## src/rtl/bp_pkg.sv

```systemverilog
// Shared constants, sequencer state and counter arithmetic for the branch predictor table.
package bp_pkg;

  localparam int MODE_BIMODAL = 0;
  localparam int MODE_GSHARE  = 1;

  typedef enum logic {INIT, READY} seq_state_e;

  // Weakly-not-taken: the value just below the taken threshold.
  function automatic int weak_nt(input int cnt_w);
    return (1 << (cnt_w - 1)) - 1;
  endfunction

  function automatic int sat_next(input int cnt, input logic taken, input int cnt_w);
    int max_cnt;
    max_cnt = (1 << cnt_w) - 1;
    if (taken) return (cnt >= max_cnt) ? max_cnt : cnt + 1;
    else       return (cnt == 0) ? 0 : cnt - 1;
  endfunction

endpackage

```

## src/rtl/bp_index_hash.sv

```systemverilog
// PC/GHR to table index: bimodal or gshare.
// Latency: combinational.
// Backpressure: none.
module bp_index_hash
  import bp_pkg::*;
#(
  parameter int PC_W  = 32,
  parameter int IDX_W = 6,
  parameter int GHR_W = 6,
  parameter int MODE  = MODE_BIMODAL
) (
  input  logic [PC_W-1:0]  pc,
  input  logic [GHR_W-1:0] ghr,
  output logic [IDX_W-1:0] idx
);

  logic [IDX_W-1:0] pc_idx;
  logic [IDX_W-1:0] ghr_fold;
  logic             unused_bits;

  assign pc_idx      = pc[IDX_W+1:2];
  assign unused_bits = ^{pc[PC_W-1:IDX_W+2], pc[1:0], ghr, ghr_fold};

  generate
    if (GHR_W >= IDX_W) begin : g_trunc
      assign ghr_fold = ghr[IDX_W-1:0];
    end else begin : g_zext
      assign ghr_fold = {{(IDX_W-GHR_W){1'b0}}, ghr};
    end

    if (MODE == MODE_GSHARE) begin : g_gshare
      assign idx = pc_idx ^ ghr_fold;
    end else begin : g_bimodal
      assign idx = pc_idx;
    end
  endgenerate

endmodule

```

## src/rtl/branch_predictor_table.sv

```systemverilog
// Saturating-counter branch predictor table with init sweep and resolve-stage training.
// Latency: prediction 1 cycle after lookup; update writes at the request edge.
// Backpressure: none; lookups/updates during the init sweep are dropped, busy_o flags it.
module branch_predictor_table
  import bp_pkg::*;
#(
  parameter int PC_W  = 32,
  parameter int IDX_W = 6,
  parameter int CNT_W = 2,
  parameter int GHR_W = 6,
  parameter int MODE  = MODE_BIMODAL
) (
  input  logic             clk,
  input  logic             reset,
  input  logic             pred_valid_i,
  input  logic [PC_W-1:0]  pred_pc_i,
  output logic             pred_valid_o,
  output logic             pred_taken_o,
  output logic [IDX_W-1:0] pred_idx_o,
  input  logic             upd_valid_i,
  input  logic [IDX_W-1:0] upd_idx_i,
  input  logic             upd_taken_i,
  output logic             busy_o,
  output logic [GHR_W-1:0] ghr_o
);

  localparam int               DEPTH    = 2**IDX_W;
  localparam logic [CNT_W-1:0] WEAK_NT  = CNT_W'(weak_nt(CNT_W));
  localparam logic [IDX_W-1:0] LAST_IDX = IDX_W'(DEPTH - 1);

  seq_state_e       state_q, state_d;
  logic [IDX_W-1:0] ptr_q;
  logic [GHR_W-1:0] ghr_q;
  logic [GHR_W:0]   ghr_shift;
  logic             unused_ghr_msb;
  logic [CNT_W-1:0] cnt_mem [DEPTH];
  logic             ready;
  logic             lookup_en;
  logic             update_en;
  logic             bypass;
  logic [IDX_W-1:0] lkp_idx;
  logic [CNT_W-1:0] lkp_cnt;
  logic [CNT_W-1:0] upd_cnt_new;

  always_ff @(posedge clk) begin
    if (reset) state_q <= INIT;
    else       state_q <= state_d;
  end

  always_comb begin
    state_d = state_q;
    if (state_q == INIT && ptr_q == LAST_IDX) state_d = READY;
  end

  always_comb begin
    busy_o = (state_q == INIT);
    ready  = (state_q == READY);
  end

  always_ff @(posedge clk) begin
    if (reset)                 ptr_q <= '0;
    else if (state_q == INIT)  ptr_q <= ptr_q + 1'b1;
  end

  assign lookup_en = pred_valid_i && ready;
  assign update_en = upd_valid_i && ready;

  // Hash sees the GHR before this cycle's update shifts it.
  bp_index_hash #(
    .PC_W  (PC_W),
    .IDX_W (IDX_W),
    .GHR_W (GHR_W),
    .MODE  (MODE)
  ) u_hash (
    .pc  (pred_pc_i),
    .ghr (ghr_q),
    .idx (lkp_idx)
  );

  assign upd_cnt_new = CNT_W'(sat_next(int'(cnt_mem[upd_idx_i]), upd_taken_i, CNT_W));
  assign bypass      = update_en && (lkp_idx == upd_idx_i);
  assign lkp_cnt     = bypass ? upd_cnt_new : cnt_mem[lkp_idx];

  always_ff @(posedge clk) begin
    if (state_q == INIT) cnt_mem[ptr_q]     <= WEAK_NT;
    else if (update_en)  cnt_mem[upd_idx_i] <= upd_cnt_new;
  end

  assign ghr_shift      = {ghr_q, upd_taken_i};
  assign unused_ghr_msb = ghr_shift[GHR_W];

  always_ff @(posedge clk) begin
    if (reset)          ghr_q <= '0;
    else if (update_en) ghr_q <= ghr_shift[GHR_W-1:0];
  end

  assign ghr_o = ghr_q;

  always_ff @(posedge clk) begin
    if (reset) begin
      pred_valid_o <= 1'b0;
      pred_taken_o <= 1'b0;
      pred_idx_o   <= '0;
    end else begin
      pred_valid_o <= lookup_en;
      if (lookup_en) begin
        pred_taken_o <= lkp_cnt[CNT_W-1];
        pred_idx_o   <= lkp_idx;
      end
    end
  end

endmodule

```

## config.mk

```make
export PLATFORM = asap7
export DESIGN_NAME = branch_predictor_table
export DESIGN_NICKNAME = d
export VERILOG_FILES = /design/src/rtl/bp_pkg.sv /design/src/rtl/bp_index_hash.sv /design/src/rtl/branch_predictor_table.sv
export SDC_FILE = /design/constraint.sdc
export NUM_CORES = 1
export LEC_CHECK = 0
export ABC_CLOCK_PERIOD_IN_PS = 340
export BUFFER_PORTS_ARGS = -buffer_cell BUFx3_ASAP7_75t_R
export CAP_MARGIN = 25
export CORE_UTILIZATION = 50
export CORNER = BC
export DETAILED_ROUTE_END_ITERATION = 10
export HOLD_SLACK_MARGIN = 2.0
export PLACE_DENSITY_LB_ADDON = 0.2
export SYNTH_ARGS = -nofsm -noshare
export SYNTH_HDL_FRONTEND = slang
export SYNTH_SLANG_ARGS = --single-unit
```

## constraint.sdc

```tcl
# times in ps, capacitances in fF
create_clock -name clk -period 340 [get_ports clk]
set_input_delay 34 -clock clk [delete_from_list [all_inputs] [get_ports clk]]
set_output_delay 34 -clock clk [all_outputs]
set_load 1 [all_outputs]
```

==> impl_metrics.prom, run 1 <==
# TYPE chip_impl_metric gauge
chip_impl_info{name="status",value="finished clean"} 1
chip_impl_metric{name="ios",unit=""} 58
chip_impl_metric{name="critPathRequiredTime",unit="ps"} 394
chip_impl_metric{name="area_growth_from_synthesis_to_layout",unit="%"} 6.93
chip_impl_metric{name="numCtsBuffers",unit=""} 17
chip_impl_metric{name="count_of_standard_cell_rows",unit=""} 60
chip_impl_metric{name="place.gp.congestion",unit=""} 0.575
chip_impl_metric{name="grt_start_max_net_pins",unit=""} 57
chip_impl_metric{name="power.static_leakage",unit="nW"} 95.6
chip_impl_info{name="timing.hold.worst.class",value="input pin to flop"} 1
chip_impl_metric{name="remaining_drc_errors",unit=""} 0
chip_impl_metric{name="yosysWarnings",unit=""} 1
chip_impl_info{name="tritoncts_clock_tree",value="done"} 1
chip_impl_metric{name="routed-via-count",unit=""} 9692
chip_impl_metric{name="max_freq",unit="MHz"} 3300
chip_impl_metric{name="cts.repair_timing.setup_buffer_count",unit=""} 0
chip_impl_metric{name="worst_ir_drop_vdd",unit="uV"} 5260
chip_impl_metric{name="initial_utilization",unit="%"} 50.8
chip_impl_metric{name="setup_tns",unit="ps"} 0
chip_impl_metric{name="synth_fp_nets",unit=""} 1088
chip_impl_metric{name="syn_std_cell_area",unit="um^2"} 135
chip_impl_info{name="critPathLaunchType",value="flop"} 1
chip_impl_metric{name="postRouteAntennaNets",unit=""} 0
chip_impl_metric{name="final.min_clock_period",unit="ps"} 303
chip_impl_metric{name="clkLatencyLatePin",unit="ps"} 64
chip_impl_metric{name="mean_cell_area_of_the_mapped_netlist",unit="um^2"} 0.129
chip_impl_metric{name="min_path_cells",unit=""} 4
chip_impl_info{name="worst_r2r_startpoint",value="ready$_SDFFE_PP0P_"} 1
chip_impl_metric{name="ys_ff_latch",unit=""} 149
chip_impl_metric{name="die-area",unit="um^2"} 340
chip_impl_metric{name="maxSlewHeadroom",unit="%"} 56.0
chip_impl_metric{name="gr-usage-all-layers",unit="%"} 11.1
chip_impl_metric{name="worst_clock_skew",unit="ps"} 4.82
chip_impl_metric{name="detail_route.wirelength",unit="mm"} 3.19
chip_impl_metric{name="clock-sinks",unit=""} 149
chip_impl_metric{name="grt_overflow_total",unit=""} 0
chip_impl_metric{name="data_arrival_time_of_the_worst_path",unit="ps"} 357
chip_impl_info{name="clock_tree.root_cell",value="BUFx4"} 1
chip_impl_metric{name="io_buffer_count",unit=""} 31
chip_impl_metric{name="path_clk_slew",unit="ps"} 13
chip_impl_metric{name="power.total",unit="mW"} 1.77
chip_impl_info{name="timing.critical_path.to_type",value="flop"} 1
chip_impl_info{name="critical_path_class",value="flop to flop"} 1
chip_impl_info{name="hold_path_origin",value="reset"} 1
chip_impl_metric{name="yosys.area_share.adder",unit="%"} 0.194
chip_impl_metric{name="clock_path_buffers",unit=""} 2
chip_impl_metric{name="synth_simple_gate_area_share",unit="%"} 25.3
chip_impl_metric{name="num-fill-cells",unit=""} 1413
chip_impl_metric{name="hold_viol",unit=""} 0
chip_impl_metric{name="powerDensity",unit="nW/um^2"} 12300
chip_impl_metric{name="post_drt_via_cell_ratio",unit=""} 8.10
chip_impl_info{name="timing.rr.end",value="cnt_mem[19][1]$_DFFE_PP_"} 1
chip_impl_metric{name="cap_violations",unit=""} 0
chip_impl_metric{name="finalWorstSetupSlack",unit="ps"} 36.7
chip_impl_metric{name="htree_num_levels",unit=""} 4
chip_impl_metric{name="avgRoutedWirePerCell",unit="um"} 2.66
chip_impl_info{name="layout.cells.most_common",value="DFFHQNx1"} 1
chip_impl_metric{name="ratio_of_cells_with_drive_above_1_in_the_final_layout",unit="%"} 37.7
chip_impl_metric{name="firstDrtPassIters",unit=""} 4
chip_impl_metric{name="antenna_cells",unit=""} 0
chip_impl_metric{name="area_fraction_in_compound_gates_after_synthesis",unit="%"} 31.8
chip_impl_metric{name="timing.final.setup_violations",unit=""} 0
chip_impl_metric{name="seq_area_frac_synth",unit="%"} 32.1
chip_impl_metric{name="layout.core_utilization",unit="%"} 54.4
chip_impl_metric{name="nNetsFinal",unit=""} 1106
chip_impl_info{name="grt_setup_unrepaired",value="no"} 1
chip_impl_metric{name="post-route-period-util",unit="%"} 89.2
chip_impl_metric{name="core",unit="um^2"} 266
chip_impl_metric{name="place_worst_setup_slack",unit="ps"} 38.1
chip_impl_metric{name="global_route_wire_length_before_repair",unit="mm"} 4.66
chip_impl_metric{name="die_x",unit="um"} 18.4
chip_impl_metric{name="xor_xnor_share_of_the_synthesized_area",unit="%"} 1.07
chip_impl_info{name="most-common-layout-cells",value="149 x DFFHQNx1, 135 x INVx1, 93 x OA211x2"} 1
chip_impl_metric{name="number_of_instances_resized_during_post_cts_repair",unit=""} 0
chip_impl_metric{name="synth.lib_cells_used.distinct",unit=""} 31
chip_impl_metric{name="first_global_vias",unit=""} 8240
chip_impl_metric{name="dpl.hpwl",unit="mm"} 2.09
chip_impl_metric{name="reg2reg_depth",unit=""} 8
chip_impl_metric{name="synth_cells",unit=""} 1045
chip_impl_metric{name="timing.final.max_slew_violations",unit=""} 0
chip_impl_metric{name="worstMarginPinSlew",unit="ps"} 141
chip_impl_metric{name="worstPathMaxFanout",unit=""} 19
chip_impl_info{name="synth_comb_area_leader",value="compound AO/OA/AOI/OAI gates"} 1
chip_impl_info{name="timing.hold.worst_endpoint",value="ready$_SDFFE_PP0P_"} 1
chip_impl_metric{name="worst-r2r-setup-slack",unit="ps"} 37
chip_impl_metric{name="die-height",unit="um"} 18.4
chip_impl_metric{name="drt_iter0_drc",unit=""} 272
-- cell families (layout without fill, tap and decap cells) --
family	after synthesis	after routing
and+or+nand+nor	388	388
buffers and inverters	199	230
AOI/OAI and AO/OA	298	298
adders and majority gates	2	2
DFF	149	149
xor gates and xnor gates	9	9
-- how the worst max path moves through the flow --
stage | startpoint | to | depth (start not counted)
3_3_place_gp | upd_idx_i[0] | cnt_mem[42][0]$_DFFE_PP_ | 11
5_1_grt | ready$_SDFFE_PP0P_ | cnt_mem[27][0]$_DFFE_PP_ | 8
2_1_floorplan | ready$_SDFFE_PP0P_ | pred_taken_o$_SDFFE_PP0P_ | 9
4_1_cts | ready$_SDFFE_PP0P_ | cnt_mem[27][1]$_DFFE_PP_ | 8
3_5_place_dp | upd_idx_i[0] | cnt_mem[58][1]$_DFFE_PP_ | 11
6_report | ready$_SDFFE_PP0P_ | cnt_mem[19][1]$_DFFE_PP_ | 8
-- cells in the mapped netlist (all sizes together) --
cell      n  area (um^2)
AO31     65         15.2
BUF      63         6.78
AO221     4        0.583
AND2     72         6.30
AOI211    1        0.175
INV     136         5.96
AO22      1        0.131
AND3     29         2.54
OR2       2        0.175
OR5       9         1.05
AO21     52         4.55
DFFHQN  149         43.4
NOR2     91         7.96
XNOR2     7         1.12
OA22     66         9.62
NAND2    89         7.79
AOI22     1        0.146
AO222     1        0.175
OR3      92         8.05
AOI21     8        0.933
OA211    93         10.8
OR4       4        0.408
OAI21     3        0.350
AO32      3        0.350
XOR2      2        0.321
MAJ       2        0.262
-- power breakdown --
| group | total, mW | leakage (nW) | internal, mW | switching, mW |
|---|---|---|---|---|
| logic | 0.263 | 67.5 | 0.116 | 0.147 |
| registers | 0.730 | 22.0 | 0.708 | 0.0220 |
| clock network | 0.782 | 6.02 | 0.498 | 0.284 |
-- per-stage QoR --
stage | hold slack [ps] | instances | instance area (um^2)
6_report | 2.46 | 1196 | 145
5_1_grt | 2.23 | 1196 | 145
4_1_cts | 2.75 | 1196 | 145
3_5_place_dp | 45.3 | 1155 | 137
3_3_place_gp | 45.0 | 1155 | 137
2_1_floorplan | 28.7 | 1045 | 135
-- area by class of cell --
class	instances	area [um^2]	area share, %
clock buffer	27	5.88	4.06
clock inverter	5	0.671	0.464
inverter	136	5.96	4.13
multi-input combinational	697	79.1	54.7
sequential	149	43.4	30.1
tap	120	3.50	2.42
timing repair buffer	62	6.05	4.19
-- flip-flops by register name, indices dropped and copies added (netlist names) --
name / cells
pred_valid_o: 1
ptr_q: 6
pred_idx_o: 6
pred_taken_o: 1
ready: 1
ghr_o: 6
cnt_mem: 128
-- worst max-delay path, cell delays in order, from the launching register on --
cell and delay [ps]:
DFFHQNx1 55, INVx1 36, NAND2x2 46, NOR2x1 21, AO21x1 32, AND3x1 39, AND2x2 32, NOR2x1 10
AO31x2 19
-- layer usage --
metal | up-vias | routed length (um) | global-route usage, %
M7 | - | 0 | 0
M6 | 0 | 0 | 0
M5 | 0 | 56 | 2.19
M4 | 46 | 276 | 2.12
M3 | 530 | 1620 | 23.7
M2 | 5433 | 1230 | 25.7
M1 | 3683 | - | -
-- repair_timing --
action | in CTS | in global routing
hold endpoints to repair | 8 | 0
setup endpoints to repair | 0 | 0
hold buffers | 9 | 0
(Power assumes the default switching activity.)
==> run 2: changes to the inputs <==
ABC_CLOCK_PERIOD_IN_PS = 370   (was 340)
MAX_ROUTING_LAYER = M5   (was default)
clock period = 370 ps   (was 340 ps; I/O delays follow)
==> run 2 against run 1 <==
Net effect:
- count of clock-buffer cells in the layout is 1 lower
- global-route usage rose by 3.4 points
- die area is the same
- core utilization down 0.21 points
- register-to-register slack improved by 22 ps
- cell count decreased by 0.33%
- final area shrank 0.39%
- sequential cell count stayed put
- wire length down 0.60%
- combinational power is 8.4% lower
- first-iteration DRC count increased by 18%
- largest power group unchanged
==> impl_metrics.prom, run 2 (synthesized netlist as in run 1, its figures left out) <==
# TYPE chip_impl_metric gauge
chip_impl_metric{name="power.static_leakage",unit="nW"} 95.0
chip_impl_metric{name="comb_power_share",unit="%"} 14.9
chip_impl_metric{name="whs",unit="ps"} 4.23
chip_impl_metric{name="clkLatencyLatePin",unit="ps"} 64
chip_impl_metric{name="worst_ir_drop_vdd",unit="uV"} 6080
chip_impl_info{name="hold_path_origin",value="pred_valid_i"} 1
chip_impl_metric{name="dpl.hpwl",unit="mm"} 2.10
chip_impl_metric{name="antenna_cells",unit=""} 0
chip_impl_metric{name="critPathRequiredTime",unit="ps"} 424
chip_impl_metric{name="initial_utilization",unit="%"} 50.8
chip_impl_metric{name="maxSlewHeadroom",unit="%"} 60.5
chip_impl_metric{name="intPower",unit="mW"} 1.20
chip_impl_info{name="layout.cells.most_common",value="DFFHQNx1"} 1
chip_impl_metric{name="worstMarginPinSlew",unit="ps"} 127
chip_impl_info{name="critical_path_class",value="flop to flop"} 1
chip_impl_metric{name="clock_path_buffers",unit=""} 2
chip_impl_info{name="max_flop_register",value="cnt_mem"} 1
chip_impl_metric{name="avgRoutedWirePerCell",unit="um"} 2.66
chip_impl_metric{name="largest_reg_flops",unit=""} 128
chip_impl_metric{name="clock-sinks",unit=""} 149
chip_impl_metric{name="count_of_standard_cell_rows",unit=""} 60
chip_impl_metric{name="power_frac_clock",unit="%"} 43.6
chip_impl_metric{name="finalWorstSetupSlack",unit="ps"} 59.0
chip_impl_info{name="worst_r2r_startpoint",value="ready$_SDFFE_PP0P_"} 1
chip_impl_metric{name="setup_tns",unit="ps"} 0
chip_impl_metric{name="place_worst_setup_slack",unit="ps"} 44.0
chip_impl_metric{name="path_clk_slew",unit="ps"} 14
chip_impl_metric{name="htree_num_levels",unit=""} 4
chip_impl_info{name="status",value="finished clean"} 1
chip_impl_metric{name="worst_clock_skew",unit="ps"} 4.92
chip_impl_metric{name="worstPathMaxFanout",unit=""} 20
chip_impl_info{name="critPathTopFamily",value="simple AND/OR/NAND/NOR gates"} 1
chip_impl_metric{name="p_sw",unit="mW"} 0.418
chip_impl_metric{name="die-height",unit="um"} 18.4
chip_impl_metric{name="ratio_of_cells_with_drive_above_1_in_the_final_layout",unit="%"} 37.5
chip_impl_metric{name="powerDensity",unit="nW/um^2"} 11200
chip_impl_metric{name="postRouteAntennaNets",unit=""} 0
chip_impl_metric{name="grt_overflow_total",unit=""} 0
chip_impl_info{name="grt_setup_unrepaired",value="no"} 1
chip_impl_metric{name="area_growth_from_synthesis_to_layout",unit="%"} 6.51
chip_impl_info{name="critPathLaunchType",value="flop"} 1
chip_impl_metric{name="core",unit="um^2"} 266
chip_impl_metric{name="place.gp.congestion",unit=""} 0.651
chip_impl_metric{name="gr-usage-all-layers",unit="%"} 14.4
chip_impl_metric{name="cts.repair_timing.setup_buffer_count",unit=""} 0
chip_impl_metric{name="global_route_wire_length_before_repair",unit="mm"} 4.67
chip_impl_metric{name="drt_iter0_drc",unit=""} 320
chip_impl_info{name="timing.hold.worst.class",value="input pin to flop"} 1
chip_impl_metric{name="ios",unit=""} 58
chip_impl_metric{name="cap_violations",unit=""} 0
chip_impl_metric{name="post-route-period-util",unit="%"} 84.1
chip_impl_metric{name="number_of_instances_resized_during_post_cts_repair",unit=""} 0
chip_impl_metric{name="die_x",unit="um"} 18.4
chip_impl_metric{name="routed-via-count",unit=""} 9600
chip_impl_metric{name="die-area",unit="um^2"} 340
chip_impl_metric{name="num-fill-cells",unit=""} 1437
chip_impl_metric{name="timing.final.max_slew_violations",unit=""} 0
chip_impl_metric{name="remaining_drc_errors",unit=""} 0
chip_impl_info{name="critical-path-slowest-cell",value="DFFHQNx1"} 1
chip_impl_metric{name="numCtsBuffers",unit=""} 17
chip_impl_metric{name="first_global_vias",unit=""} 8258
chip_impl_info{name="crit_start",value="ready$_SDFFE_PP0P_"} 1
chip_impl_metric{name="data_arrival_time_of_the_worst_path",unit="ps"} 365
chip_impl_metric{name="post_drt_via_cell_ratio",unit=""} 8.05
chip_impl_metric{name="pwr-share-seq",unit="%"} 41.5
chip_impl_metric{name="final_instance_area",unit="um^2"} 144
chip_impl_metric{name="io_buffer_count",unit=""} 31
chip_impl_metric{name="grt_start_max_net_pins",unit=""} 38
chip_impl_info{name="cell_chain_critical_path",value="INVx1, NAND2x2, NOR2x1, AO21x1, AND3x1, AND2x2, NAND2x1, OA22x2"} 1
chip_impl_info{name="timing.critical_path.to_type",value="flop"} 1
chip_impl_metric{name="nNetsFinal",unit=""} 1103
chip_impl_metric{name="firstDrtPassIters",unit=""} 4
chip_impl_metric{name="placed_area",unit="um^2"} 137
chip_impl_info{name="tritoncts_clock_tree",value="done"} 1
chip_impl_metric{name="detail_route.wirelength",unit="mm"} 3.17
chip_impl_metric{name="final.min_clock_period",unit="ps"} 311
chip_impl_metric{name="timing.final.setup_violations",unit=""} 0
chip_impl_metric{name="hold_viol",unit=""} 0
chip_impl_metric{name="max_freq",unit="MHz"} 3220
chip_impl_info{name="most-common-layout-cells",value="149 x DFFHQNx1, 135 x INVx1, 93 x OA211x2"} 1
chip_impl_metric{name="critPathBufInv",unit=""} 1
chip_impl_metric{name="power.share.switching",unit="%"} 25.9
chip_impl_info{name="clock_tree.root_cell",value="BUFx4"} 1
chip_impl_metric{name="critical_path.max_stage_delay",unit="ps"} 54
## run 2: changes by cell type in the layout (fill, tap and decap cells not counted)
cell | before | now
BUFx4f | 1 | 2
BUFx6f | 13 | 10
BUFx3 | 40 | 42
BUFx2 | 11 | 8
INVx5 | 2 | 0
BUFx12 | 4 | 3
INVx6 | 0 | 2
## run 2: tightest hold or removal path, delay by kind of cell
kind                   cells  cell delay, ps
buffers and inverters      2              25
AND/OR/NAND/NOR            1              15
## run 2: final timing paths
check | to | slack (ps) | cells after the start
setup / recovery | cnt_mem[51][0]$_DFFE_PP_ | 59 | 8
hold reg to reg | cnt_mem[5][0]$_DFFE_PP_ | 46 | 2
hold / removal | pred_valid_o$_SDFF_PP0_ | 4 | 3
setup reg to reg | cnt_mem[51][0]$_DFFE_PP_ | 59 | 8
## run 2: area by class of cell
cell class	count	area, um^2	area share (%)
Sequential cell	149	43.4	30.2
Clock inverter	5	0.700	0.486
Clock buffer	26	5.69	3.95
Timing Repair Buffer	59	5.64	3.92
Multi-Input combinational cell	697	79.1	54.9
Tap cell	120	3.50	2.43
Inverter	136	5.96	4.14
## run 2: per-stage QoR
stage	utilization, %	total power [mW]	instances
6_report	54.1	1.62	1192
5_1_grt	54.1	1.64	1192
4_1_cts	54.1	1.62	1192
3_5_place_dp	51.6	0.927	1154
3_3_place_gp	51.6	0.927	1154
2_1_floorplan	-	0.915	1045
## run 2: timing repair
action / CTS / global route
endpoints found under the hold margin: 7 / 0
hold buffers: 7 / 0
setup endpoints to repair: 0 / 0
## run 2: layer usage
metal	wire [um]	global-route usage, %	up-vias
M7	0	-	-
M1	-	-	3676
M4	298	2.45	33
M5	31	1.45	0
M2	1240	26.4	5322
M3	1600	23.4	569
M6	0	-	0
## run 2: power groups by stage
stage	combinational, mW	clock, mW	sequential, mW
after floorplan	0.226	0	0.689
after global placement	0.236	0	0.691
after detailed placement	0.237	0	0.691
after CTS	0.239	0.707	0.671
after global routing	0.248	0.725	0.671
final	0.241	0.705	0.671
